--- src/rtl/mano_sequencer_pkg.sv ---
// rtl/mano_sequencer_pkg.sv - shared types and constants for the Mano timing/sequence controller
package mano_sequencer_pkg;

    typedef enum logic [1:0] {
        IDLE = 2'd0,
        RUN  = 2'd1,
        HALT = 2'd2
    } seq_state_t;

    localparam int T0 = 0;
    localparam int T1 = 1;
    localparam int T2 = 2;
    localparam int T3 = 3;
    localparam int T4 = 4;
    localparam int T5 = 5;
    localparam int T6 = 6;
    localparam int T7 = 7;

    localparam logic [2:0] OP_AND = 3'd0;
    localparam logic [2:0] OP_ADD = 3'd1;
    localparam logic [2:0] OP_LDA = 3'd2;
    localparam logic [2:0] OP_STA = 3'd3;
    localparam logic [2:0] OP_BUN = 3'd4;
    localparam logic [2:0] OP_OR  = 3'd5;
    localparam logic [2:0] OP_ISZ = 3'd6;
    localparam logic [2:0] OP_REG = 3'd7;

    // Register-reference bit positions within B
    localparam int INC = 0;
    localparam int HLT = 1;
    localparam int CMA = 2;
    localparam int CLA = 3;

    function automatic logic [7:0] onehot8(input logic [2:0] idx);
        onehot8 = 8'b1 << idx;
    endfunction

endpackage

--- src/rtl/mano_sequencer_if.sv ---
// rtl/mano_sequencer_if.sv - control-unit <-> sequencer signal bundle
interface mano_sequencer_if #(parameter int CNT_W = 16);

    logic             run;
    logic             resume;
    logic [7:0]       bus_in;
    logic             ld_ir;
    logic             clr_sc;
    logic             mem_rd;
    logic             mem_ack;
    logic [7:0]       T;
    logic [7:0]       D;
    logic             I;
    logic [7:0]       B;
    logic             step_en;
    logic             halted;
    logic             seq_err;
    logic [CNT_W-1:0] instr_cnt;

    modport master (
        output run, resume, bus_in, ld_ir, clr_sc, mem_rd, mem_ack,
        input  T, D, I, B, step_en, halted, seq_err, instr_cnt
    );

    modport slave (
        input  run, resume, bus_in, ld_ir, clr_sc, mem_rd, mem_ack,
        output T, D, I, B, step_en, halted, seq_err, instr_cnt
    );

endinterface

--- src/rtl/mano_seq_decode.sv ---
// rtl/mano_seq_decode.sv - combinational IR decode into D/I/B plus the HLT instruction match
module mano_seq_decode
    import mano_sequencer_pkg::*;
(
    input  logic [7:0] ir,
    output logic [7:0] d,
    output logic       i,
    output logic [7:0] b,
    output logic       hlt_match
);

    assign d = onehot8(ir[6:4]);
    assign i = ir[7];
    assign b = {4'b0000, ir[3:0]};

    // Timing and step qualification are applied by the sequencer
    assign hlt_match = d[OP_REG] & ~i & b[HLT];

endmodule

--- src/rtl/mano_sequencer.sv ---
// rtl/mano_sequencer.sv - timing/sequence controller: IR, one-hot T, run/halt, memory stall and timeout
module mano_sequencer
    import mano_sequencer_pkg::*;
#(
    parameter int CNT_W    = 16,
    parameter int MAX_WAIT = 15
) (
    input  logic             clk,
    input  logic             reset,
    mano_sequencer_if.slave  bus
);

    localparam logic [7:0] WAIT_LAST = 8'(MAX_WAIT - 1);

    seq_state_t       state, state_n;
    logic [2:0]       sc, sc_n;
    logic [7:0]       ir;
    logic [7:0]       wait_cnt;
    logic             seq_err;
    logic [CNT_W-1:0] instr_cnt;

    logic [7:0] t_vec, d_vec, b_vec;
    logic       i_bit, hlt_match;
    logic       stall, step_en, timeout, halt_hit;
    logic       err_set, cnt_inc;

    mano_seq_decode u_decode (
        .ir        (ir),
        .d         (d_vec),
        .i         (i_bit),
        .b         (b_vec),
        .hlt_match (hlt_match)
    );

    // T depends only on registered state, keeping mem_ack off the timing path
    always_comb begin
        t_vec    = (state == RUN) ? onehot8(sc) : 8'h00;
        stall    = (state == RUN) & bus.mem_rd & ~bus.mem_ack;
        step_en  = (state == RUN) & ~stall;
        timeout  = stall & (wait_cnt == WAIT_LAST);
        halt_hit = t_vec[T3] & hlt_match & step_en;
    end

    always_comb begin
        state_n = state;
        sc_n    = sc;
        err_set = 1'b0;
        cnt_inc = 1'b0;
        case (state)
            IDLE: begin
                if (bus.run) begin
                    state_n = RUN;
                    sc_n    = 3'd0;
                end
            end
            RUN: begin
                if (timeout) begin
                    state_n = HALT;
                    err_set = 1'b1;
                end else if (step_en) begin
                    if (halt_hit) begin
                        state_n = HALT;
                        sc_n    = 3'd0;
                        cnt_inc = 1'b1;
                    end else if (bus.clr_sc) begin
                        sc_n    = 3'd0;
                        cnt_inc = 1'b1;
                        if (!bus.run) begin
                            state_n = IDLE;
                        end
                    end else begin
                        sc_n    = sc + 3'd1;
                        err_set = (sc == 3'd7);
                    end
                end
            end
            HALT: begin
                if (bus.resume) begin
                    state_n = RUN;
                    sc_n    = 3'd0;
                end
            end
            default: begin
                state_n = IDLE;
                sc_n    = 3'd0;
            end
        endcase
    end

    always_ff @(posedge clk or posedge reset) begin
        if (reset) begin
            state     <= IDLE;
            sc        <= 3'd0;
            ir        <= 8'h00;
            wait_cnt  <= 8'd0;
            seq_err   <= 1'b0;
            instr_cnt <= '0;
        end else begin
            state    <= state_n;
            sc       <= sc_n;
            wait_cnt <= stall ? wait_cnt + 8'd1 : 8'd0;
            if (bus.ld_ir & step_en) begin
                ir <= bus.bus_in;
            end
            if (err_set) begin
                seq_err <= 1'b1;
            end
            if (cnt_inc) begin
                instr_cnt <= instr_cnt + CNT_W'(1);
            end
        end
    end

    assign bus.T         = t_vec;
    assign bus.D         = d_vec;
    assign bus.I         = i_bit;
    assign bus.B         = b_vec;
    assign bus.step_en   = step_en;
    assign bus.halted    = (state == HALT);
    assign bus.seq_err   = seq_err;
    assign bus.instr_cnt = instr_cnt;

endmodule

--- src/flat_wrapper.sv ---
// flat-port wrapper written by rule: the top's interface ports become plain ports
module mano_sequencer_flat import mano_sequencer_pkg::*;
#(
    parameter int CNT_W    = 16,
    parameter int MAX_WAIT = 15
)
  (clk, reset, bus_run, bus_resume, bus_bus_in, bus_ld_ir, bus_clr_sc, bus_mem_rd, bus_mem_ack, bus_T, bus_D, bus_I, bus_B, bus_step_en, bus_halted, bus_seq_err, bus_instr_cnt);
  mano_sequencer_if #(.CNT_W(CNT_W)) bus_i ();
  input  logic clk;
  input  logic reset;
  input wire logic [$bits(bus_i.run)-1:0] bus_run;
  input wire logic [$bits(bus_i.resume)-1:0] bus_resume;
  input wire logic [$bits(bus_i.bus_in)-1:0] bus_bus_in;
  input wire logic [$bits(bus_i.ld_ir)-1:0] bus_ld_ir;
  input wire logic [$bits(bus_i.clr_sc)-1:0] bus_clr_sc;
  input wire logic [$bits(bus_i.mem_rd)-1:0] bus_mem_rd;
  input wire logic [$bits(bus_i.mem_ack)-1:0] bus_mem_ack;
  output wire logic [$bits(bus_i.T)-1:0] bus_T;
  output wire logic [$bits(bus_i.D)-1:0] bus_D;
  output wire logic [$bits(bus_i.I)-1:0] bus_I;
  output wire logic [$bits(bus_i.B)-1:0] bus_B;
  output wire logic [$bits(bus_i.step_en)-1:0] bus_step_en;
  output wire logic [$bits(bus_i.halted)-1:0] bus_halted;
  output wire logic [$bits(bus_i.seq_err)-1:0] bus_seq_err;
  output wire logic [$bits(bus_i.instr_cnt)-1:0] bus_instr_cnt;
  assign bus_i.run = bus_run;
  assign bus_i.resume = bus_resume;
  assign bus_i.bus_in = bus_bus_in;
  assign bus_i.ld_ir = bus_ld_ir;
  assign bus_i.clr_sc = bus_clr_sc;
  assign bus_i.mem_rd = bus_mem_rd;
  assign bus_i.mem_ack = bus_mem_ack;
  assign bus_T = bus_i.T;
  assign bus_D = bus_i.D;
  assign bus_I = bus_i.I;
  assign bus_B = bus_i.B;
  assign bus_step_en = bus_i.step_en;
  assign bus_halted = bus_i.halted;
  assign bus_seq_err = bus_i.seq_err;
  assign bus_instr_cnt = bus_i.instr_cnt;
  mano_sequencer #(.CNT_W(CNT_W), .MAX_WAIT(MAX_WAIT)) u_core (.clk(clk), .reset(reset), .bus(bus_i));
endmodule
--- config.mk ---
export PLATFORM = ihp-sg13g2
export DESIGN_NAME = mano_sequencer_flat
export DESIGN_NICKNAME = d
export VERILOG_FILES = /design/src/rtl/mano_sequencer_pkg.sv /design/src/rtl/mano_sequencer_if.sv /design/src/rtl/mano_seq_decode.sv /design/src/rtl/mano_sequencer.sv /design/src/flat_wrapper.sv
export SDC_FILE = /design/constraint.sdc
export NUM_CORES = 1
export LEC_CHECK = 0
export ABC_AREA = 1
export ABC_CLOCK_PERIOD_IN_PS = 2500
export BUFFER_PORTS_ARGS = -buffer_cell sg13g2_buf_2
export CAP_MARGIN = 20
export CORE_MARGIN = 22
export CORE_UTILIZATION = 56
export CTS_BUF_LIST = sg13g2_buf_16
export CTS_CLUSTER_DIAMETER = 100
export DETAILED_ROUTE_END_ITERATION = 10
export HOLD_SLACK_MARGIN = 0.03
export PLACE_DENSITY_LB_ADDON = 0.12
export SLEW_MARGIN = 0
export SYNTH_ARGS = -nofsm -noshare
export SYNTH_HDL_FRONTEND = slang
export SYNTH_SLANG_ARGS = --single-unit
--- constraint.sdc ---
create_clock -name clk -period 2.5 [get_ports clk]
set_clock_uncertainty 0.2 [all_clocks]
set_input_delay 0.375 -clock clk [delete_from_list [all_inputs] [get_ports clk]]
set_output_delay 0.375 -clock clk [all_outputs]
set_load 0.01 [all_outputs]
==> out/qor.yml, run 1 <==
status: "finished clean"
cts_resized: 0
syn_inst: 220
core_area_sq_um: 5910
wire_per_inst_um: 21.7
critical_path_class: "flip-flop to flip-flop"
drv_slew: 0
min_to: "u_core.bus.instr_cnt[15]"
setup_violations: 0
clock_path_buffers: 2
relSlewSlack_pct: 90.3
wirelength_um: 6200
synth.distinct_cells: 24
die_width_um: 122
area_growth_pct: 26.2
nets: 302
antennaDiodeCount: 0
drt_iter0_markers: 34
combPwrFrac_pct: 19.2
setup_tns_ns: 0
grt_antenna_before_repair: 0
fin_util_pct: 73.4
required_ns: 2.34
nWellTaps: 0
worst_r2r_endpoint: "u_core.bus.instr_cnt[2]"
timing.final.crit_period_ns: 1.61
cp-start-kind: "flip-flop"
ir_drop_uv: 5570
whs_path_depth: 1
power-per-cell-area_nw_per_um2: 520
path_clk_slew_ns: 0.02
viasPerCell: 5.39
p_int_uw: 1740
grt_usage_pct: 6.04
vias: 1542
seq_area_sq_um: 1860
clk_latency_ns: 0.16
ys_seq_area_share_pct: 54.1
maxCapViolCount: 0
ys_ff_latch: 38
ios: 60
critPathTopFamily: "simple AND/OR/NAND/NOR gates"
hpwl_um: 4930
synth_top_area_cell: "dfrbpq_1"
ant_nets: 0
cts_tree: "built"
crit_buf_inv: 1
first_pass_iters: 4
cp_max_fo: 8
cts_buffers: 9
grt_pass1_vias: 1559
ys_dominant_reg_cell: "dfrbpq_1"
drive_gt1_share_pct: 24.5
gp_congestion: 0.513
synth_area_sq_um: 3440
grt_overflow: 0
p_leak_uw: 0.128
worst_path_most_repeated_cell: "nand3_1"
hold_class: "flip-flop to flip-flop"
sw_frac_of_total_pct: 22.8
cp.depth: 7
start_util_pct: 58.1
arrival_ns: 1.45
fp.dieH_um: 122
ys_top_cells_by_area: "dfrbpq_1 (54%), nand2_1 (6.1%), nor2_1 (5.7%)"
worst_setup_path_end_kind: "flip-flop"
htreeDepth: 3
fill_cells: 270
grt_max_degree: 9
yosys_warnings: 1
rsz0062_at_grt: "false"
p_switching_uw: 515
die_area_sq_um: 15000
r2r_cells: 7
fmax_mhz: 620
synth_top_area_share_pct: 54.1
period_share_pct: 64.5
hold_buffers: 0
worstMarginPinSlew_ns: 0.243
cp_slowest_stage_delay_ns: 0.23
seqPwrFrac_pct: 49.1
r2r_start: "u_core.sc[0]"
drc: 0
grt_pass1_wl_um: 9630
timing.reg2reg.setup_slack_ns: 0.89
final_common_cell: "buf_2"
drv_fanout: 0
crit_slowest_cell: "dfrbpq_1"
multiInputGateArea_sq_um: 1310
ctsRootBufferMaster: "buf_16"
final_cell_mix: "buf_2 (55), dfrbpq_1 (38), inv_1 (32)"
hold_start: "u_core.bus.instr_cnt[15]"
io_buffers: 55
cp_cell_sequence: "nand2_1 -> nor3_2 -> nand3_1 -> nand2_2 -> buf_1 -> nand3_1 -> xnor2_1"
syn_avg_cell_area_sq_um: 15.6
hold_viol_final: 0
p_clk_share_pct: 31.7
cts_setup_buffers: 0
clock-sinks: 38
rows: 20
sequential cells by signal, indices dropped and copies added (netlist names):
name,cells
u_core.bus.seq_err,1
u_core.sc,3
u_core.state,2
u_core.bus.instr_cnt,16
u_core.wait_cnt,8
u_core.ir,8
cells in the mapped netlist (2+ instances only):
library cell,number
a21oi_1,10
nand4_1,5
nor3_1,21
nand3_1,10
nor2b_1,8
nand2_1,29
nand3b_1,2
xnor2_1,10
buf_1,9
inv_1,30
nand2b_1,3
dfrbpq_1,38
mux2_1,4
nor2_1,27
o21ai_1,4
nand2_2,2
cells by family after synthesis:
family                 after synthesis  share of synthesized area (%)
AO/OA/AOI/OAI                       15                           4.01
other                                1                          0.211
flip-flops                          38                           54.1
AND/OR/NAND/NOR                    109                           26.6
XOR/XNOR                            11                           4.64
buffers and inverters               41                           7.65
multiplexers                         5                           2.69
worst max path at each step:
| stage | slack (ns) | endpoint | startpoint |
|---|---|---|---|
| floorplan | 1.06 | u_core.bus.instr_cnt[0] | reset |
| global placement | 0.85 | u_core.bus.instr_cnt[5] | bus_mem_rd |
| detailed placement | 0.78 | u_core.bus.instr_cnt[2] | bus_mem_rd |
| CTS | 0.90 | u_core.bus.instr_cnt[2] | u_core.sc[0] |
| global route | 0.70 | u_core.bus.instr_cnt[2] | u_core.sc[0] |
| finish | 0.89 | u_core.bus.instr_cnt[2] | u_core.sc[0] |
power groups by stage:
stage	clock [uW]	sequential, uW	combinational [uW]
floorplan	0	1100	262
global placement	0	1110	432
detailed placement	0	1110	439
CTS	723	1110	440
global route	747	1120	486
finish	716	1110	432
cell type report:
type,instances,area share (%)
clock inverters,2,0.251
inverters,31,4.01
flip-flops and latches,38,42.9
multi-input cells,140,30.1
repair buffers,62,12.7
tie cells,4,0.669
clock buffers,9,9.41
stage by stage:
| step | setup slack, ns | power, uW | cell area, sq um | std cells | hold WS (ns) |
|---|---|---|---|---|---|
| finish | 0.887 | 2260 | 4340 | 286 | 0.0765 |
| detailed placement | 0.778 | 1550 | 3920 | 275 | 0.0721 |
| CTS | 0.904 | 2270 | 4340 | 286 | 0.0779 |
| global placement | 0.848 | 1540 | 3920 | 275 | 0.0687 |
| floorplan | 1.06 | 1370 | 3460 | 223 | 0.0849 |
| global route | 0.701 | 2360 | 4340 | 286 | 0.0969 |
worst register-to-register path, stage by stage, from the launching register on:
cell and delay [ns]:
dfrbpq_1 0.23, nand2_1 0.13, nor3_2 0.14, nand3_1 0.19, nand2_2 0.14, buf_1 0.20, nand3_1 0.15, xnor2_1 0.11
per-layer routing:
layer / GRT usage (%) / vias up / wire, um
Metal1: - / 856 / -
Metal5: 0 / - / 0
Metal4: 0 / 0 / 47
Metal2: 15.6 / 667 / 3590
Metal3: 9.34 / 19 / 2560
(Power assumes the default switching activity.)
==> run 2: changes to the inputs <==
--- a/config.mk
+++ b/config.mk
@@ -6,11 +6,11 @@
 export NUM_CORES = 1
 export LEC_CHECK = 0
 export ABC_AREA = 1
-export ABC_CLOCK_PERIOD_IN_PS = 2500
+export ABC_CLOCK_PERIOD_IN_PS = 1560
 export BUFFER_PORTS_ARGS = -buffer_cell sg13g2_buf_2
 export CAP_MARGIN = 20
 export CORE_MARGIN = 22
-export CORE_UTILIZATION = 56
+export CORE_UTILIZATION = 52
 export CTS_BUF_LIST = sg13g2_buf_16
 export CTS_CLUSTER_DIAMETER = 100
 export DETAILED_ROUTE_END_ITERATION = 10
==> constraint.sdc (replaced) <==
create_clock -name clk -period 1.56 [get_ports clk]
set_clock_uncertainty 0.2 [all_clocks]
set_input_delay 0.234 -clock clk [delete_from_list [all_inputs] [get_ports clk]]
set_output_delay 0.234 -clock clk [all_outputs]
set_load 0.01 [all_outputs]
==> run 2 against run 1 <==
Against the previous run: combinational power is 65% higher; flip-flop and latch count unchanged; die area up 4.9%; fmax is 15% higher; hold slack worse by 0.018 ns; power up 61%; core utilization fell by 5.0 points; first-iteration DRC count increased by 59%; clock power up 59%; critical path depth did not move; global-route usage decreased by 0.22 points.
==> out/qor.yml, run 2 (synthesis results as in run 1) <==
gp_congestion: 0.531  # +3.5%
nWellTaps: 0  # unchanged
grt.metal2_usage_pct: 16.3  # +0.66 points
use_metal4_pct: 0  # unchanged
io_buffers: 55  # unchanged
required_ns: 1.40  # -0.94 ns
start_util_pct: 53.4  # -4.7 points
relSlewSlack_pct: 91.5  # +1.1 points
rows: 21  # +5.0%
ctsRootBufferMaster: "buf_16"
cp_max_fo: 6  # -2
grt_pass1_vias: 1568  # +0.58%
multiInputGateArea_sq_um: 1310  # +0.56%
largest-register: "u_core.bus.instr_cnt"
cp-start-kind: "flip-flop"
top_usage_layer: "Metal2"
hold_class: "primary input to flip-flop"
ir_drop_uv: 6080  # +9.2%
largest_reg_flops: 16  # unchanged
worst_setup_path_end_kind: "flip-flop"
cp_cell_sequence: "nand2_1 -> nor3_2 -> nand3_1 -> nand2_2 -> buf_1 -> nand4_1 -> xnor2_1"
core_area_sq_um: 6440  # +8.9%
drive_gt1_share_pct: 24.9  # +0.44 points
setup_tns_ns: 0  # unchanged
die_width_um: 125  # +2.4%
grt_pass1_wl_um: 9980  # +3.7%
area_growth_pct: 28.0
fin_hold_ws_ns: 0.0587  # -0.0178 ns
clock_path_buffers: 2  # unchanged
drv_slew: 0  # unchanged
grt_usage_pct: 5.83  # -0.22 points
viasPerCell: 5.23  # -3.0%
die_area_sq_um: 15700  # +4.9%
clock-sinks: 38  # unchanged
arrival_ns: 1.25  # -0.20 ns
setup_violations: 0  # unchanged
grtUsagemetal3_pct: 8.09  # -1.3 points
grt_overflow: 0  # unchanged
fp.dieH_um: 125  # +2.4%
final_cell_mix: "buf_2 (57), dfrbpq_1 (38), inv_1 (32)"
drv_fanout: 0  # unchanged
crit_slowest_cell: "dfrbpq_1"
hpwl_um: 5050  # +2.6%
htreeDepth: 3  # unchanged
ios: 60  # unchanged
whs_path_depth: 3  # +2
nets: 309  # +2.3%
fill_cells: 306  # +13%
first_pass_iters: 4  # unchanged
worstMarginPinSlew_ns: 0.214  # -0.0286 ns
cp_slowest_stage_delay_ns: 0.23  # about the same
cts_tree: "built"
biggestRegsByFlops: "u_core.bus.instr_cnt (16), u_core.ir (8), u_core.wait_cnt (8)"
drt_iter0_markers: 54  # +59%
wire_per_inst_um: 21.2  # -2.1%
status: "finished clean"
maxCapViolCount: 0  # unchanged
grt_max_degree: 9  # unchanged
wirelength_um: 6220  # +0.27%
rsz0062_at_grt: "false"
power-per-cell-area_nw_per_um2: 824  # +59%
cts_buffers: 9  # unchanged
timing.final.crit_period_ns: 1.41  # -0.206 ns
critical_path_class: "flip-flop to flip-flop"
hold_viol_final: 0  # unchanged
final_common_cell: "buf_2"
drc: 0  # unchanged
path_clk_slew_ns: 0.02  # about the same
seq_area_sq_um: 1860  # unchanged
antennaDiodeCount: 0  # unchanged
fmax_mhz: 710  # +15%
period_share_pct: 90.3  # +26 points
ant_nets: 0  # unchanged
clk_latency_ns: 0.16  # about the same
p_leak_uw: 0.160  # +25%
r2r_cells: 7  # unchanged
vias: 1532  # -0.65%
hold_buffers: 0  # unchanged
grt_antenna_before_repair: 0  # unchanged
run 2: path summary, 6_finish.rpt:
path | from | endpoint | slack [ns]
min | bus_bus_in[6] | u_core.ir[6] | 0.06
max in group asynchronous | reset | u_core.wait_cnt[6] | 0.61
min reg2reg | u_core.bus.instr_cnt[15] | u_core.bus.instr_cnt[15] | 0.09
max reg2reg | u_core.sc[0] | u_core.bus.instr_cnt[15] | 0.15
max | u_core.sc[0] | u_core.bus.instr_cnt[15] | 0.15
min in group asynchronous | reset | u_core.ir[2] | 0.12
run 2: final cells by class:
type | instances | share of cell area, %
Sequential cell | 38 | 42.3
Multi-Input combinational cell | 140 | 29.8
Timing Repair Buffer | 69 | 13.7
Clock buffer | 9 | 9.27
Inverter | 31 | 3.96
Tie cell | 4 | 0.660
Clock inverter | 2 | 0.247
run 2: critical path: cells and delay by family (launching register included):
| family | cells | cell delay, ns |
|---|---|---|
| XOR/XNOR | 1 | 0.12 |
| buffers and inverters | 1 | 0.12 |
| flip-flops | 1 | 0.23 |
| AND/OR/NAND/NOR | 5 | 0.62 |
run 2: through the flow:
step	instance area [sq um]	power (uW)	worst slack, ns	util [%]	std cells
2_1_floorplan	3460	2190	0.253	-	223
3_3_place_gp	3980	2490	0.159	61.7	282
3_5_place_dp	3980	2500	0.131	61.7	282
4_1_cts	4390	3660	0.114	68.2	293
5_1_grt	4400	3790	0.0191	68.4	293
6_report	4400	3630	0.152	68.4	293
run 2: per-layer routing:
layer | up-vias | routed length [um]
Metal1 | 874 | -
Metal2 | 643 | 3750
Metal3 | 15 | 2350
Metal4 | 0 | 123
Metal5 | - | 0
run 2: where the power goes:
part	internal, uW	switching [uW]	total, uW
clock	840	304	1140
sequential	1630	141	1770
combinational	327	387	713
run 2: what timing repair did:
item                                    in CTS  in global routing
endpoints found under the setup margin       0                  1
setup buffers                                0                  0
gates resized for setup                      0                  1
